**config.mk**
```make
export PLATFORM = asap7
export DESIGN_NAME = snake_input_ctrl
export DESIGN_NICKNAME = d
export VERILOG_FILES = /design/src/rtl/snake_input_ctrl.sv
export SDC_FILE = /design/constraint.sdc
export NUM_CORES = 1
export LEC_CHECK = 0
export ABC_AREA = 1
export ABC_CLOCK_PERIOD_IN_PS = 560
export BUFFER_PORTS_ARGS = -buffer_cell BUFx2_ASAP7_75t_R
export CAP_MARGIN = 0
export CELL_PAD_IN_SITES_DETAIL_PLACEMENT = 0
export CELL_PAD_IN_SITES_GLOBAL_PLACEMENT = 2
export CORE_UTILIZATION = 44
export CORNER = WC
export CTS_BUF_LIST = BUFx8_ASAP7_75t_R
export CTS_CLUSTER_DIAMETER = 8
export CTS_CLUSTER_SIZE = 20
export DETAILED_ROUTE_END_ITERATION = 10
export PLACE_DENSITY_LB_ADDON = 0.08
export SYNTH_ARGS = -nofsm -noshare
export SYNTH_HDL_FRONTEND = slang
export SYNTH_SLANG_ARGS = --single-unit
```
**constraint.sdc**
```tcl
# times in ps, capacitances in fF
create_clock -name Clk -period 560 [get_ports Clk]
set_input_delay 56 -clock Clk [delete_from_list [all_inputs] [get_ports Clk]]
set_output_delay 56 -clock Clk [all_outputs]
set_load 1 [all_outputs]
```
**src/rtl/snake_input_ctrl.sv**
```systemverilog
// Input stage of the snake core: button synchronise/debounce, start acknowledge,
// two-deep direction request queue with reversal rejection, and the game-speed step tick.
module snake_input_ctrl #(
  parameter int unsigned DEB_CYCLES  = 16,
  parameter int unsigned TICK_CYCLES = 1000
) (
  input  logic       Clk,
  input  logic       Reset,
  input  logic       BtnL,
  input  logic       BtnR,
  input  logic       BtnU,
  input  logic       BtnD,
  input  logic       BtnC,
  input  logic       Run,
  output logic       Step,
  output logic [1:0] Next_Dir,
  output logic       Ack,
  output logic [1:0] Pending
);

  localparam int unsigned NumBtn = 5;
  localparam int unsigned IdxL   = 0;
  localparam int unsigned IdxR   = 1;
  localparam int unsigned IdxU   = 2;
  localparam int unsigned IdxD   = 3;
  localparam int unsigned IdxC   = 4;

  localparam int unsigned DebW  = (DEB_CYCLES > 2) ? $clog2(DEB_CYCLES) : 1;
  localparam int unsigned TickW = (TICK_CYCLES > 2) ? $clog2(TICK_CYCLES) : 1;

  localparam logic [DebW-1:0]  DebMax  = DebW'(DEB_CYCLES - 1);
  localparam logic [TickW-1:0] TickMax = TickW'(TICK_CYCLES - 1);

  localparam logic [1:0] DirLeft  = 2'b00;
  localparam logic [1:0] DirRight = 2'b01;
  localparam logic [1:0] DirUp    = 2'b10;
  localparam logic [1:0] DirDown  = 2'b11;

  // ---------------------------------------------------------------------------
  // Synchronise and debounce
  // ---------------------------------------------------------------------------
  logic [NumBtn-1:0] btn_raw;
  logic [NumBtn-1:0] sync1_q, sync2_q;
  logic [NumBtn-1:0] level_q, level_d;
  logic [NumBtn-1:0] press_q, press_d;
  logic [DebW-1:0]   deb_cnt_q [NumBtn];
  logic [DebW-1:0]   deb_cnt_d [NumBtn];
  logic              ack_q;

  assign btn_raw = {BtnC, BtnD, BtnU, BtnR, BtnL};

  always_ff @(posedge Clk or negedge Reset) begin
    if (!Reset) begin
      sync1_q <= '0;
      sync2_q <= '0;
    end else begin
      sync1_q <= btn_raw;
      sync2_q <= sync1_q;
    end
  end

  always_comb begin
    for (int i = 0; i < NumBtn; i++) begin
      level_d[i]   = level_q[i];
      deb_cnt_d[i] = '0;
      if (sync2_q[i] != level_q[i]) begin
        if (deb_cnt_q[i] == DebMax) begin
          level_d[i] = ~level_q[i];
        end else begin
          deb_cnt_d[i] = deb_cnt_q[i] + 1'b1;
        end
      end
    end
  end

  // Only rising edges of the debounced level are events; releases are ignored.
  assign press_d = level_d & ~level_q;

  always_ff @(posedge Clk or negedge Reset) begin
    if (!Reset) begin
      level_q <= '0;
      press_q <= '0;
      ack_q   <= 1'b0;
      for (int i = 0; i < NumBtn; i++) begin
        deb_cnt_q[i] <= '0;
      end
    end else begin
      level_q <= level_d;
      press_q <= press_d;
      ack_q   <= press_q[IdxC];
      for (int i = 0; i < NumBtn; i++) begin
        deb_cnt_q[i] <= deb_cnt_d[i];
      end
    end
  end

  // ---------------------------------------------------------------------------
  // Direction request selection (L > R > U > D)
  // ---------------------------------------------------------------------------
  logic       req_valid;
  logic [1:0] req_dir;

  always_comb begin
    req_valid = press_q[IdxL] | press_q[IdxR] | press_q[IdxU] | press_q[IdxD];
    req_dir   = DirLeft;
    if (press_q[IdxL]) begin
      req_dir = DirLeft;
    end else if (press_q[IdxR]) begin
      req_dir = DirRight;
    end else if (press_q[IdxU]) begin
      req_dir = DirUp;
    end else if (press_q[IdxD]) begin
      req_dir = DirDown;
    end
  end

  // ---------------------------------------------------------------------------
  // Step tick and request queue
  // ---------------------------------------------------------------------------
  logic [TickW-1:0] tick_q, tick_d;
  logic             step_q, step_d;
  logic [1:0]       next_dir_q, next_dir_d;
  logic [1:0]       entry_q [2];
  logic [1:0]       entry_d [2];
  logic [1:0]       count_q, count_d;

  logic       pop, push;
  logic [1:0] count_ap, tail_ap, dir_ap, ref_dir;

  always_comb begin
    step_d = Run && (tick_q == TickMax);
    pop    = step_d && (count_q != 2'd0);

    // Queue view after any same-cycle pop; the reference direction is taken from it.
    count_ap = count_q - {1'b0, pop};
    tail_ap  = (pop || (count_q == 2'd2)) ? entry_q[1] : entry_q[0];
    dir_ap   = pop ? entry_q[0] : next_dir_q;
    ref_dir  = (count_ap != 2'd0) ? tail_ap : dir_ap;

    push = Run && req_valid && (count_ap != 2'd2) &&
           (req_dir != ref_dir) && (req_dir != (ref_dir ^ 2'b01));

    entry_d[0] = pop ? entry_q[1] : entry_q[0];
    entry_d[1] = entry_q[1];
    if (push) begin
      if (count_ap == 2'd0) begin
        entry_d[0] = req_dir;
      end else begin
        entry_d[1] = req_dir;
      end
    end

    count_d    = count_ap + {1'b0, push};
    next_dir_d = dir_ap;
    tick_d     = (tick_q == TickMax) ? '0 : tick_q + 1'b1;

    if (!Run) begin
      tick_d     = '0;
      count_d    = 2'd0;
      next_dir_d = DirRight;
      entry_d[0] = DirLeft;
      entry_d[1] = DirLeft;
    end
  end

  always_ff @(posedge Clk or negedge Reset) begin
    if (!Reset) begin
      tick_q     <= '0;
      step_q     <= 1'b0;
      next_dir_q <= DirRight;
      entry_q[0] <= DirLeft;
      entry_q[1] <= DirLeft;
      count_q    <= 2'd0;
    end else begin
      tick_q     <= tick_d;
      step_q     <= step_d;
      next_dir_q <= next_dir_d;
      entry_q[0] <= entry_d[0];
      entry_q[1] <= entry_d[1];
      count_q    <= count_d;
    end
  end

  assign Step     = step_q;
  assign Next_Dir = next_dir_q;
  assign Ack      = ack_q;
  assign Pending  = count_q;

endmodule

```
---- Word-level counts from Yosys, hierarchy flattened ----
Cells that the tools add are included.
cells by class
  order comparisons ....................... 0
  multipliers ............................. 0
  reductions and logical operators ........ 11
  bitwise operators ....................... 11
  shifts and indexed selects .............. 0
  mux-type cells .......................... 36
  equality and inequality tests ........... 17
  add/sub/neg operators ................... 8
  divide/modulo/power cells ............... 0
operators by type and width
  kind                                                             count
  4-bit two-way mux                                                12
  2-bit two-way mux                                                12
  4-bit by 1-bit adder with 4-bit output, second input constant    5
  4-bit == test, second input constant                             5
  10-bit two-way mux                                               2
  10-bit by 1-bit adder with 10-bit output, second input constant  1
  10-bit == test, second input constant                            1
  1-bit two-way mux                                                10
  1-bit logical AND                                                6
  1-bit inverter                                                   6
  5-bit bitwise AND                                                1
  1-bit != test                                                    5
  5-bit inverter                                                   1
  2-bit != test                                                    2
  2-bit != test, second input constant                             2
  2-bit nonzero test                                               2
  1-bit OR                                                         3
  2-bit by 1-bit adder with 2-bit output                           1
  2-bit == test, second input constant                             1
  2-bit zero test                                                  1
  2-bit by 1-bit != test with 1-bit output, second input constant  1
  2-bit AND reduction                                              1
  2-bit by 1-bit subtractor with 2-bit output                      1
  1-bit logical OR                                                 1
storage, ports and cells
  memory bits (read-only) ................. 0
  bits in registers ....................... 60
  memories ................................ 0
  output and inout port bits .............. 6
  word-level logic and storage cells ...... 99
  bits in latches ......................... 0
  bits of input ports ..................... 8
  bits in writable memories ............... 0

---- Depth between registers and ports, before layout ----
Gate-level depths: netlist of run 1.
  word-level depth ........................ 11
  gate-level depth with buffers ........... 13
  depth with buffers taken out ............ 12

---- Worst setup path after synthesis of run 1 ----
Ideal clock, no wire load.
  path kind ............................... register -> register
  start ................................... register tick_q[0]
  end ..................................... register entry_q[0] in the netlist's numbering
  clock period less this slack ............ 529.9 ps
  cell stages (with the launch flop) ...... 13
  path buffers ............................ 0
  slack ................................... 30.1 ps
  setup time .............................. 37.5 ps
  arrival ................................. 492.3 ps
  required time ........................... 522.5 ps
  path through ............................ DFFASRHQNx1 > NOR2x1 > NAND2x1 > NOR2x2 > AOI21x1 > NOR2x2 > INVx4 > NOR2x1 > OAI21x1 > AOI21x1 > AOI21x1 > NOR2x1 > NOR2x2
between the ends
  word-level cells in the longest chain between the ends .. 11
  elaborated cells between the ends (all ways) .. 20
  those cells by class .................... 1 x add/sub; 6 x eq/ne; 3 x mux; 1 x bitwise; 9 x reduce/logical
RTL lines
  what                                                                                    line      RTL
  start: declaration                                                                      120       logic [TickW-1:0] tick_q, tick_d;
  start signal: assignment                                                                175       tick_q <= tick_d;
  10-bit == test *                                                                        131       step_d = Run && (tick_q == TickMax);
  1-bit logical AND *                                                                     131
  1-bit logical AND *                                                                     132       pop = step_d && (count_q != 2'd0);
  2-bit by 1-bit subtractor with 2-bit output / 1-bit logical OR (equally long branches)  135, 136
  2-bit nonzero test / 2-bit two-way mux (equally long branches)                          138, 136
  2-bit two-way mux                                                                       138       ref_dir = (count_ap != 2'd0) ? tail_ap : dir_ap;
  2-bit != test / 1-bit inverter (equally long branches)                                  n/a
  1-bit logical AND / 2-bit != test (equally long branches)                               140, 141
  1-bit logical AND                                                                       141       (req_dir != ref_dir) && (req_dir != (ref_dir ^ 2'b01));
  2-bit by 1-bit != test with 1-bit output (no source line)                               n/a
  2-bit AND reduction (no source line) *                                                  n/a
  end: declaration                                                                        123       logic [1:0] entry_q [2];
Every way passes the cells marked *; elsewhere a longest branch is shown, timed or not.
A chain may end at the register's enable or synchronous reset.

---- Worst setup path in the final report of run 1 ----
  start ................................... register tick_q[5]
  end ..................................... register entry_q[1] in the netlist's numbering
Same word-level chain as after synthesis.

==> flow_metrics.env, run 1 <==
export IMPL_cp_slowest_cell="DFFASRHQNx1"
export IMPL_crit_required_ps=602
export IMPL_pin_count=14
export IMPL_cts_tree="done"
export IMPL_rsz0062_at_grt="no"
export IMPL_globalplace_congestion=0.5233
export IMPL_multi_input_area_um2=17.04
export IMPL_die_w_um=11.82
export IMPL_grt_pass1_vias=2455
export IMPL_layout_drive_gt1_share_pct=20.98
export IMPL_worstPathCellList="INVx2 > NAND3x1 > NOR2x1 > AOI21x1 > NOR2x2 > INVx4 > NOR2x1 > OAI21x1 > AOI21x1 > AOI21x1 > NOR2x1 > NOR2x2"
export IMPL_ys_seq_area_share_pct=53.59
export IMPL_max_stage_delay_ps=105
export IMPL_min_path_type="in -> reg"
export IMPL_die_area_um2=139.7
export IMPL_power_density_nw_per_um2=3282
export IMPL_synth_comb_area_leader="simple AND/OR/NAND/NOR gates"
export IMPL_cts_num_sinks=60
export IMPL_grt_max_degree=48
export IMPL_cts_setup_buffers=0
export IMPL_yosys_area_share_adder_pct=0
export IMPL_vias=2532
export IMPL_p_switching_uw=49.10
export IMPL_grt_pass1_wl_mm=1.065
export IMPL_route_m3_wl_um=309
export IMPL_drcViolationCount=0
export IMPL_ys_warnings_count=1
export IMPL_period_needed_ps=531.0
export IMPL_run_status="complete, no violations"
export IMPL_setup_viol=0
export IMPL_antenna_left=0
export IMPL_clk_latency_ps=74
export IMPL_critPathBufInv=2
export IMPL_fillers=518
export IMPL_crit_fanout=9
export IMPL_critPathTopFamily="simple AND/OR/NAND/NOR gates"
export IMPL_htreeDepth=3
export IMPL_critPathLaunchType="flip-flop"
export IMPL_worstMarginPinSlew_ps=222.7
export IMPL_vias_per_cell=5.528
export IMPL_seq_power_share_pct=41.6
export IMPL_p_comb_share_pct=8.7
export IMPL_setup_worst_path_class="reg -> reg"
export IMPL_cts_buffer_depth=2
export IMPL_grt_usage_pct=5.894
export IMPL_drv_slew=0
export IMPL_die_h_um=11.82
export IMPL_synth_area_per_cell_um2=0.1484
export IMPL_wl_per_cell_um=1.319
export IMPL_nets=390
export IMPL_drt_total_wl_um=604
export IMPL_synth_compound_area_share_pct=11.34
export IMPL_cp_arrival_ps=573
export IMPL_wl_m4_um=26
export IMPL_clock_power_share_pct=49.6
export IMPL_crit_cells=12
export IMPL_antenna_cells=0
export IMPL_dr_first_iter_drc_count=55
export IMPL_min_path_cells=2
export IMPL_finalSetupTns_ps=0
export IMPL_synth_simple_area_share_pct=26.18
export IMPL_internal_power_uw=117.6
export IMPL_portBuffers=13
export IMPL_syn_area_um2=42.44
export IMPL_clk_pin_slew_ps=23
export IMPL_rrSetupSlack_ps=29
export IMPL_layout_worst_path_cycle_share_pct=94.83
export IMPL_skew_ps=4.822
export IMPL_grt_ovfl_total=0
export IMPL_register_area_um2=22.74
export IMPL_ir_worst_vdd_uv=1263
export IMPL_rows=36
export IMPL_hold_viol=0
export IMPL_rr_worst_depth=12
export IMPL_cts_buffers=9
export IMPL_netlist_instances=286
export IMPL_coreArea_um2=95.00
export IMPL_postCtsResizedCells=0
export IMPL_firstDrtPassIters=3
export IMPL_swShare_pct=29.38
export IMPL_max_cap_viol_count=0
export IMPL_cts_root_buf="BUFx8"
export IMPL_clock_fmax_mhz=1883
export IMPL_start_util_pct=44.67
export IMPL_cp_end_kind="flip-flop"
export IMPL_synth_cell_type_count=25
export IMPL_drt_m2_wl_um=254
export IMPL_area_growth_pct=19.99
export IMPL_max_slew_margin_pct=30.41
export IMPL_fin_ws_ps=28.98
export IMPL_synthXorXnorAreaFrac_pct=2.645
export IMPL_hpwlAfterDp_um=442.8
export IMPL_post_route_util_pct=53.61
export IMPL_ys_ff_latch=60
export IMPL_dp_slack_ps=27.56
export IMPL_leakagePower_nw=481.6
==> power groups by stage <==
stage,Clock (mW),Combinational (mW),Sequential (mW)
finish,0.0830,0.0146,0.0696
floorplan,0,0.0100,0.0710
global route,0.0876,0.0157,0.0698
detailed placement,0,0.0141,0.0709
global placement,0,0.0141,0.0709
CTS,0.0841,0.0147,0.0696
==> layout make-up <==
class	count	share of cell area, %
clock buffer	9	3.092
clock inverter	6	0.7730
inverter	51	4.695
multi-input combinational	172	33.47
sequential	60	44.66
tap	72	4.123
tie	60	5.153
timing repair buffer	28	4.037
==> layout by cell type (no fill, tap or decap), types with 11 or more instances in the layout <==
cell type    count
NAND2x1         33
DFFASRHQNx1     60
BUFx2           27
INVx1           47
TIEHIx1         60
NOR2x1          27
AO21x1          16
AND3x1          31
AND2x2          16
OAI21x1         11
==> layer usage <==
| layer | part of all wire, % | global-route usage (%) |
|---|---|---|
| M2 | 42 | 13.05 |
| M3 | 51 | 12.15 |
| M4 | 4.3 | 1.745 |
| M5 | 2.2 | 2.018 |
| M6 | 0 | 0 |
| M7 | 0 | 0 |
==> logic make-up after synthesis <==
family / Yosys count
other cells: 1
buf+inv: 53
simple gates: 120
flops: 60
compound gates: 45
xor+xnor: 7
==> cells in the mapped netlist <==
library cell | instances | area [µm²]
INVx1 | 46 | 2.012
XOR2x2 | 7 | 1.123
NOR3x1 | 1 | 0.1604
AND3x1 | 31 | 2.712
BUFx2 | 1 | 0.07290
INVx4 | 1 | 0.08748
AND5x1 | 1 | 0.1166
OA21x2 | 6 | 0.6124
AND2x2 | 16 | 1.400
OR3x1 | 3 | 0.2624
INVx3 | 1 | 0.07290
DFFASRHQNx1 | 60 | 22.74
AOI211x1 | 2 | 0.3499
INVx2 | 2 | 0.1166
BUFx6f | 1 | 0.1458
NAND2x1 | 33 | 2.887
NOR2x1 | 27 | 2.362
AOI21x1 | 10 | 1.166
AO21x1 | 16 | 1.400
NAND2x2 | 1 | 0.1458
NOR2x2 | 4 | 0.5832
OAI21x1 | 11 | 1.283
INVx5 | 1 | 0.1021
NAND3x1 | 3 | 0.4811
TIEHIx1 | 1 | 0.04374
==> final timing paths <==
check                           start     endpoint
max                         tick_q[5]   entry_q[1]
min                              BtnC   sync1_q[4]
max reg2reg                 tick_q[5]   entry_q[1]
min reg2reg                sync1_q[3]   sync2_q[3]
max in group asynchronous       Reset  Next_Dir[1]
min in group asynchronous       Reset   entry_q[2]
==> what timing repair did <==
item,4_1_cts,5_1_grt
endpoints found under the hold margin,5,0
hold buffers,5,0
setup endpoints to repair,0,2
==> flip-flops by register name, summed over array words and instances, names as in the netlist <==
| register | count |
|---|---|
| entry_q | 4 |
| sync2_q | 5 |
| sync1_q | 5 |
| press_q | 5 |
| Pending | 2 |
| level_q | 5 |
| Next_Dir | 2 |
| Step | 1 |
| tick_q | 10 |
| Ack | 1 |
| deb_cnt_q | 20 |
==> metrics by stage <==
stage          power, mW  hold WS, ps  cells  instance area [µm²]
2_1_floorplan    0.08099        13.16    345                45.02
3_3_place_gp     0.08502        62.82    438                48.60
3_5_place_dp     0.08510        62.89    438                48.60
4_1_cts           0.1683        7.571    458                50.93
5_1_grt           0.1731        5.919    458                50.93
6_report          0.1671        8.693    458                50.93
==> worst reg2reg max path: cells and delay by family, from the launching register on <==
family | cells | stage delay, ps
AO/OA/AOI/OAI | 4 | 171
buffers and inverters | 2 | 47
AND/OR/NAND/NOR | 6 | 176
flip-flops | 1 | 105
(Power assumes the default switching activity.)
==> run 2, diff against run 1 <==
--- a/config.mk
+++ b/config.mk
@@ -21,3 +21,4 @@
 export SYNTH_ARGS = -nofsm -noshare
 export SYNTH_HDL_FRONTEND = slang
 export SYNTH_SLANG_ARGS = --single-unit
+export TNS_END_PERCENT = 5
==> constraint.sdc (replaced) <==
# times in ps, capacitances in fF
create_clock -name Clk -period 560 [get_ports Clk]
set_input_delay 0 -clock Clk [delete_from_list [all_inputs] [get_ports Clk]]
set_output_delay 0 -clock Clk [all_outputs]
set_load 10 [all_outputs]
==> run 2 against run 1 <==
  * Final area is 3.3% higher
  * Count of clock-buffer cells in the layout rose by 3
  * Wire length up 2.5%
==> flow_metrics.env, run 2 (synthesis gave the netlist of run 1 again) <==
export IMPL_run_status="complete, no violations"
export IMPL_power_density_nw_per_um2=3427
export IMPL_fillers=525
export IMPL_layout_drive_gt1_share_pct=24.75
export IMPL_crit_fanout=7
export IMPL_start_util_pct=44.67
export IMPL_rsz0062_at_grt="no"
export IMPL_grt_max_degree=38
export IMPL_crit_required_ps=603
export IMPL_most_common_layout_cells="60 x DFFASRHQNx1, 60 x TIEHIx1, 46 x INVx1"
export IMPL_cts_tree="done"
export IMPL_cts_buffer_depth=2
export IMPL_cp_slowest_cell="DFFASRHQNx1"
export IMPL_clk_latency_ps=74
export IMPL_drcViolationCount=0
export IMPL_vias=2616
export IMPL_antenna_left=0
export IMPL_r2r_start="tick_q[7]"
export IMPL_regMostFlops="deb_cnt_q"
export IMPL_min_path_type="in -> reg"
export IMPL_cts_buffers=9
export IMPL_ctsHoldBuffers=22
export IMPL_largest_register_ffs=20
export IMPL_dr_first_iter_drc_count=55
export IMPL_pin_count=14
export IMPL_rows=36
export IMPL_cts_setup_buffers=0
export IMPL_finalSetupTns_ps=0
export IMPL_cts_root_buf="BUFx8"
export IMPL_portBuffers=13
export IMPL_area_growth_pct=24.01
export IMPL_hold_viol=0
export IMPL_max_slew_margin_pct=54.46
export IMPL_worstPathCellList="NOR2x1 > NAND2x1 > NOR2x1 > AOI21x1 > NOR2x2 > INVx4 > NOR2x1 > OAI21x1 > AOI21x1 > AOI21x1 > NOR2x1 > NOR2x2"
export IMPL_hold_ws_ps=5.331
export IMPL_hp_start="BtnR"
export IMPL_cts_num_sinks=60
export IMPL_grt_usage_pct=6.051
export IMPL_clk_pin_slew_ps=21
export IMPL_cp_end_kind="flip-flop"
export IMPL_max_stage_delay_ps=99
export IMPL_cpMostUsedCell="NOR2x1"
export IMPL_htreeDepth=3
export IMPL_nets=407
export IMPL_ir_worst_vdd_uv=1304
export IMPL_globalplace_congestion=0.5269
export IMPL_leakagePower_nw=508.2
export IMPL_wl_per_cell_um=1.300
export IMPL_reg_top3="deb_cnt_q (20), tick_q (10)"
export IMPL_hpwlAfterDp_um=452.4
export IMPL_max_cap_viol_count=0
export IMPL_grt_ovfl_total=0
export IMPL_setup_worst_path_start="tick_q[7]"
export IMPL_clock_fmax_mhz=1899
export IMPL_die_h_um=11.82
export IMPL_drv_slew=0
export IMPL_antenna_cells=0
export IMPL_die_w_um=11.82
export IMPL_period_needed_ps=526.6
export IMPL_worstMarginPinSlew_ps=145.7
export IMPL_grt_pass1_vias=2544
export IMPL_register_area_um2=22.74
export IMPL_die_area_um2=139.7
export IMPL_cp_arrival_ps=569
export IMPL_multi_input_area_um2=17.04
export IMPL_setup_viol=0
export IMPL_coreArea_um2=95.00
export IMPL_layout_worst_path_cycle_share_pct=94.04
export IMPL_grt_pass1_wl_mm=1.082
export IMPL_setup_worst_path_class="reg -> reg"
export IMPL_critPathLaunchType="flip-flop"
export IMPL_drt_total_wl_um=619
export IMPL_firstDrtPassIters=4
export IMPL_vias_per_cell=5.496
export IMPL_skew_ps=4.661
-- run 2: cell types whose count changed in the layout (fill, tap and decap cells not counted), sizes merged --
cell / before / now
BUF: 37 / 57
INV: 57 / 55
-- run 2: final timing paths --
check / end / slack (ps) / depth (start not counted)
min in group asynchronous: Next_Dir[0] / 20 / 6
max reg2reg: entry_q[1] / 33 / 12
min reg2reg: sync2_q[2] / 66 / 1
min: sync1_q[1] / 5 / 4
max: entry_q[1] / 33 / 12
max in group asynchronous: deb_cnt_q[8] / 453 / 6
-- run 2: power by group --
group          switching (mW)  total [mW]  internal, mW
Combinational         0.00940      0.0162       0.00648
Sequential            0.00250      0.0696        0.0670
Clock                  0.0362      0.0945        0.0583
Total                  0.0481       0.180         0.132
-- run 2: per-stage QoR --
stage	power [mW]	cells	worst slack, ps	util (%)	area, µm²
final	0.1804	476	33.37	55.40	52.63
after global routing	0.1872	476	6.372	55.40	52.63
after CTS	0.1826	476	30.82	55.40	52.63
after detailed placement	0.08509	438	32.58	51.15	48.60
after global placement	0.08492	438	41.26	51.15	48.60
after floorplan	0.08099	345	3.427	-	45.02
-- run 2: layout make-up --
cell class / instances / area share [%]
Clock buffer: 12 / 3.989
Clock inverter: 4 / 0.4986
Inverter: 51 / 4.543
Multi-Input combinational cell: 172 / 32.38
Sequential cell: 60 / 43.21
Tap cell: 72 / 3.989
Tie cell: 60 / 4.986
Timing Repair Buffer: 45 / 6.399
-- run 2: metal layers --
metal  routed length [µm]  up-vias  share of wire, %  GRT usage [%]
M7                      0        -                 0              0
M6                      0        0                 0              0
M5                     14        0               2.3          2.139
M4                     39       14               6.3          2.181
M3                    311       87                50          12.37
M2                    254     1454                41          13.08
M1                      -     1061                 -              -
-- run 2: worst max-delay path: cells and delay by family (launching register included) --
kind / cells / cell delay [ps]
AOI/OAI and AO/OA: 4 / 156
buffers and inverters: 1 / 26
DFF: 1 / 99
and+or+nand+nor: 7 / 213
==> run 3, diff against run 2 <==
--- a/config.mk
+++ b/config.mk
@@ -5,13 +5,13 @@
 export SDC_FILE = /design/constraint.sdc
 export NUM_CORES = 1
 export LEC_CHECK = 0
-export ABC_AREA = 1
 export ABC_CLOCK_PERIOD_IN_PS = 560
 export BUFFER_PORTS_ARGS = -buffer_cell BUFx2_ASAP7_75t_R
 export CAP_MARGIN = 0
 export CELL_PAD_IN_SITES_DETAIL_PLACEMENT = 0
 export CELL_PAD_IN_SITES_GLOBAL_PLACEMENT = 2
-export CORE_UTILIZATION = 44
+export CORE_ASPECT_RATIO = 0.75
+export CORE_UTILIZATION = 45
 export CORNER = WC
 export CTS_BUF_LIST = BUFx8_ASAP7_75t_R
 export CTS_CLUSTER_DIAMETER = 8
==> run 3 against run 2 <==
  * Count of clock-buffer cells in the layout shrank 2
  * Fmax grew 1.6%
  * Die area shrank 6.1%
  * Sequential share of layout area grew 2.9 points
  * Synthesized area shrank 5.6%
  * Critical endpoint unchanged
  * Setup slack gained 8.5 ps
  * Global-route usage is essentially flat
  * Final cell count shrank 12%
  * Flip-flop and latch count is the same
==> flow_metrics.env, run 3 <==
export IMPL_hpwlAfterDp_um=381.8
export IMPL_rrSetupSlack_ps=42
export IMPL_rsz0062_at_grt="no"
export IMPL_cts_root_buf="BUFx8"
export IMPL_grt_max_degree=41
export IMPL_vias=2406
export IMPL_cp_slowest_cell="OR5x2"
export IMPL_synth_top_area_share_pct=56.75
export IMPL_cp_end_kind="flip-flop"
export IMPL_die_w_um=12.90
export IMPL_die_area_um2=131.2
export IMPL_max_stage_delay_ps=106
export IMPL_ir_worst_vdd_uv=1337
export IMPL_area_growth_pct=22.96
export IMPL_yosysMostFrequentCell="DFFASRHQNx1"
export IMPL_r2r_start="tick_q[8]"
export IMPL_wl_per_cell_um=1.402
export IMPL_ys_ff_latch=60
export IMPL_hold_viol=0
export IMPL_layout_worst_path_cycle_share_pct=92.52
export IMPL_synthTopCellsByCount="60 x DFFASRHQNx1, 34 x INVx1, 23 x AND3x1"
export IMPL_htreeDepth=3
export IMPL_worstMarginPinSlew_ps=131.7
export IMPL_grt_pass1_wl_um=991
export IMPL_hold_end="Step"
export IMPL_ys_flop_type="DFFASRHQNx1"
export IMPL_clock_fmax_mhz=1930
export IMPL_period_needed_ps=518.1
export IMPL_leakagePower_nw=491.1
export IMPL_largest_register_ffs=20
export IMPL_route_m3_wl_um=273
export IMPL_hp_start="Run"
export IMPL_pin_count=14
export IMPL_cts_setup_buffers=0
export IMPL_firstDrtPassIters=4
export IMPL_portBuffers=13
export IMPL_most_common_layout_cells="60 x DFFASRHQNx1, 60 x TIEHIx1, 41 x BUFx2"
export IMPL_wl_m4_um=45
export IMPL_crit_required_ps=604
export IMPL_skew_ps=4.122
export IMPL_globalplace_congestion=0.5191
export IMPL_min_path_type="in -> reg"
export IMPL_cts_tree="done"
export IMPL_rows=29
export IMPL_synthArstFlopShare_pct=100.0
export IMPL_synth_area_per_cell_um2=0.1597
export IMPL_clk_latency_ps=75
export IMPL_postPlaceCellArea_um2=45.53
export IMPL_finalSetupTns_ps=0
export IMPL_max_cap_viol_count=0
export IMPL_ys_seq_area_share_pct=56.75
export IMPL_synthXorXnorAreaFrac_pct=5.602
export IMPL_ys_warnings_count=1
export IMPL_drt_total_wl_um=589
export IMPL_postLayoutCellArea_um2=49.28
export IMPL_antenna_left=0
export IMPL_drv_slew=0
export IMPL_cts_num_sinks=60
export IMPL_regMostFlops="deb_cnt_q"
export IMPL_synth_comb_area_leader="simple AND/OR/NAND/NOR gates"
export IMPL_synth_cell_type_count=28
export IMPL_crit_fanout=8
export IMPL_power_density_nw_per_um2=3583
export IMPL_yosys_area_share_adder_pct=0
export IMPL_dr_first_iter_drc_count=38
export IMPL_rr_worst_depth=8
export IMPL_drcViolationCount=0
export IMPL_ys_top_cells_by_area="DFFASRHQNx1 57%, XOR2x2 5.2%, AND3x1 5.0%"
export IMPL_clk_pin_slew_ps=22
export IMPL_grt_usage_pct=6.053
export IMPL_nets=366
export IMPL_netlist_instances=251
export IMPL_drt_m2_wl_um=258
export IMPL_layout_drive_gt1_share_pct=33.15
export IMPL_critPathLaunchType="flip-flop"
export IMPL_cpMostUsedCell="AO21x1"
export IMPL_die_h_um=10.17
export IMPL_coreArea_um2=84.99
export IMPL_cts_buffer_depth=2
export IMPL_vias_per_cell=5.729
export IMPL_setup_worst_path_class="reg -> reg"
export IMPL_synth_simple_area_share_pct=20.70
export IMPL_setup_viol=0
export IMPL_max_slew_margin_pct=58.85
export IMPL_grt_ovfl_total=0
export IMPL_syn_area_um2=40.08
export IMPL_min_path_cells=4
export IMPL_grt_pass1_vias=2160
export IMPL_start_util_pct=47.16
export IMPL_cp_arrival_ps=562
export IMPL_final_cells=420
export IMPL_run_status="complete, no violations"
export IMPL_antenna_cells=0
export IMPL_synth_compound_area_share_pct=11.64
export IMPL_worstPathCellList="OR3x1 > OR5x2 > INVx4 > OR3x2 > AO21x1 > AO21x2 > OA211x2 > AO21x1"
export IMPL_cts_buffers=9
export IMPL_r2r_end="entry_q[1]"
export IMPL_synth_largest_area_cell="DFFASRHQNx1"
export IMPL_reg_top3="deb_cnt_q (20), tick_q (10)"
export IMPL_dp_cells=385
run 3: area by class of cell:
cell class / count / area (µm²)
clock buffer: 10 / 1.750
clock inverter: 5 / 0.4520
fill: 427 / 35.71
inverter: 35 / 1.575
multi-input combinational: 149 / 15.22
sequential: 60 / 22.74
tap: 58 / 1.691
tie: 60 / 2.624
timing repair buffer: 43 / 3.222
run 3: cell families after synthesis:
logic type,count (synthesis)
flip-flops,60
AO/OA/AOI/OAI,43
XOR/XNOR,14
AND/OR/NAND/NOR,92
buffers and inverters,41
other,1
run 3: layer usage:
layer / track usage [%] / part of all wire (%) / vias up
M7: 0 / 0 / -
M3: 10.95 / 46 / 65
M4: 2.537 / 7.6 / 14
M5: 2.085 / 1.9 / 0
M6: 0 / 0 / 0
M2: 14.39 / 44 / 1360
M1: - / - / 967
run 3: how the worst max path moves through the flow:
stage                 endpoint  startpoint  slack, ps
global route        entry_q[0]   tick_q[8]         28
floorplan           Pending[0]   tick_q[0]         22
detailed placement  entry_q[3]   tick_q[8]         20
global placement    entry_q[3]   tick_q[8]         25
finish              entry_q[1]   tick_q[8]         42
CTS                 entry_q[0]   tick_q[8]         18
run 3: critical path, delay by kind of cell (launching register included):
| family | cells | cell delay [ps] |
|---|---|---|
| compound gates | 4 | 161 |
| flops | 1 | 97 |
| simple gates | 3 | 203 |
| buf+inv | 1 | 27 |
run 3: what timing repair did:
item / CTS / global route
setup endpoints to repair: 0 / 1
endpoints found under the hold margin: 46 / 0
hold buffers: 20 / 0
run 3: report_power, final:
group	internal (mW)	switching, mW	total (mW)
registers	0.0665	0.00278	0.0694
clock network	0.0509	0.0398	0.0907
logic	0.00785	0.00824	0.0164
run 3: stage by stage:
step | setup slack (ps) | util [%] | total power [mW] | hold WS [ps]
3_5_place_dp | 19.59 | 53.58 | 0.08515 | 6.885
5_1_grt | 28.29 | 57.99 | 0.1824 | 0.6336
6_report | 41.87 | 57.99 | 0.1766 | 2.156
3_3_place_gp | 25.37 | 53.58 | 0.08505 | 6.743
2_1_floorplan | 21.93 | - | 0.08103 | -42.84
4_1_cts | 17.51 | 57.97 | 0.1778 | 0.3737
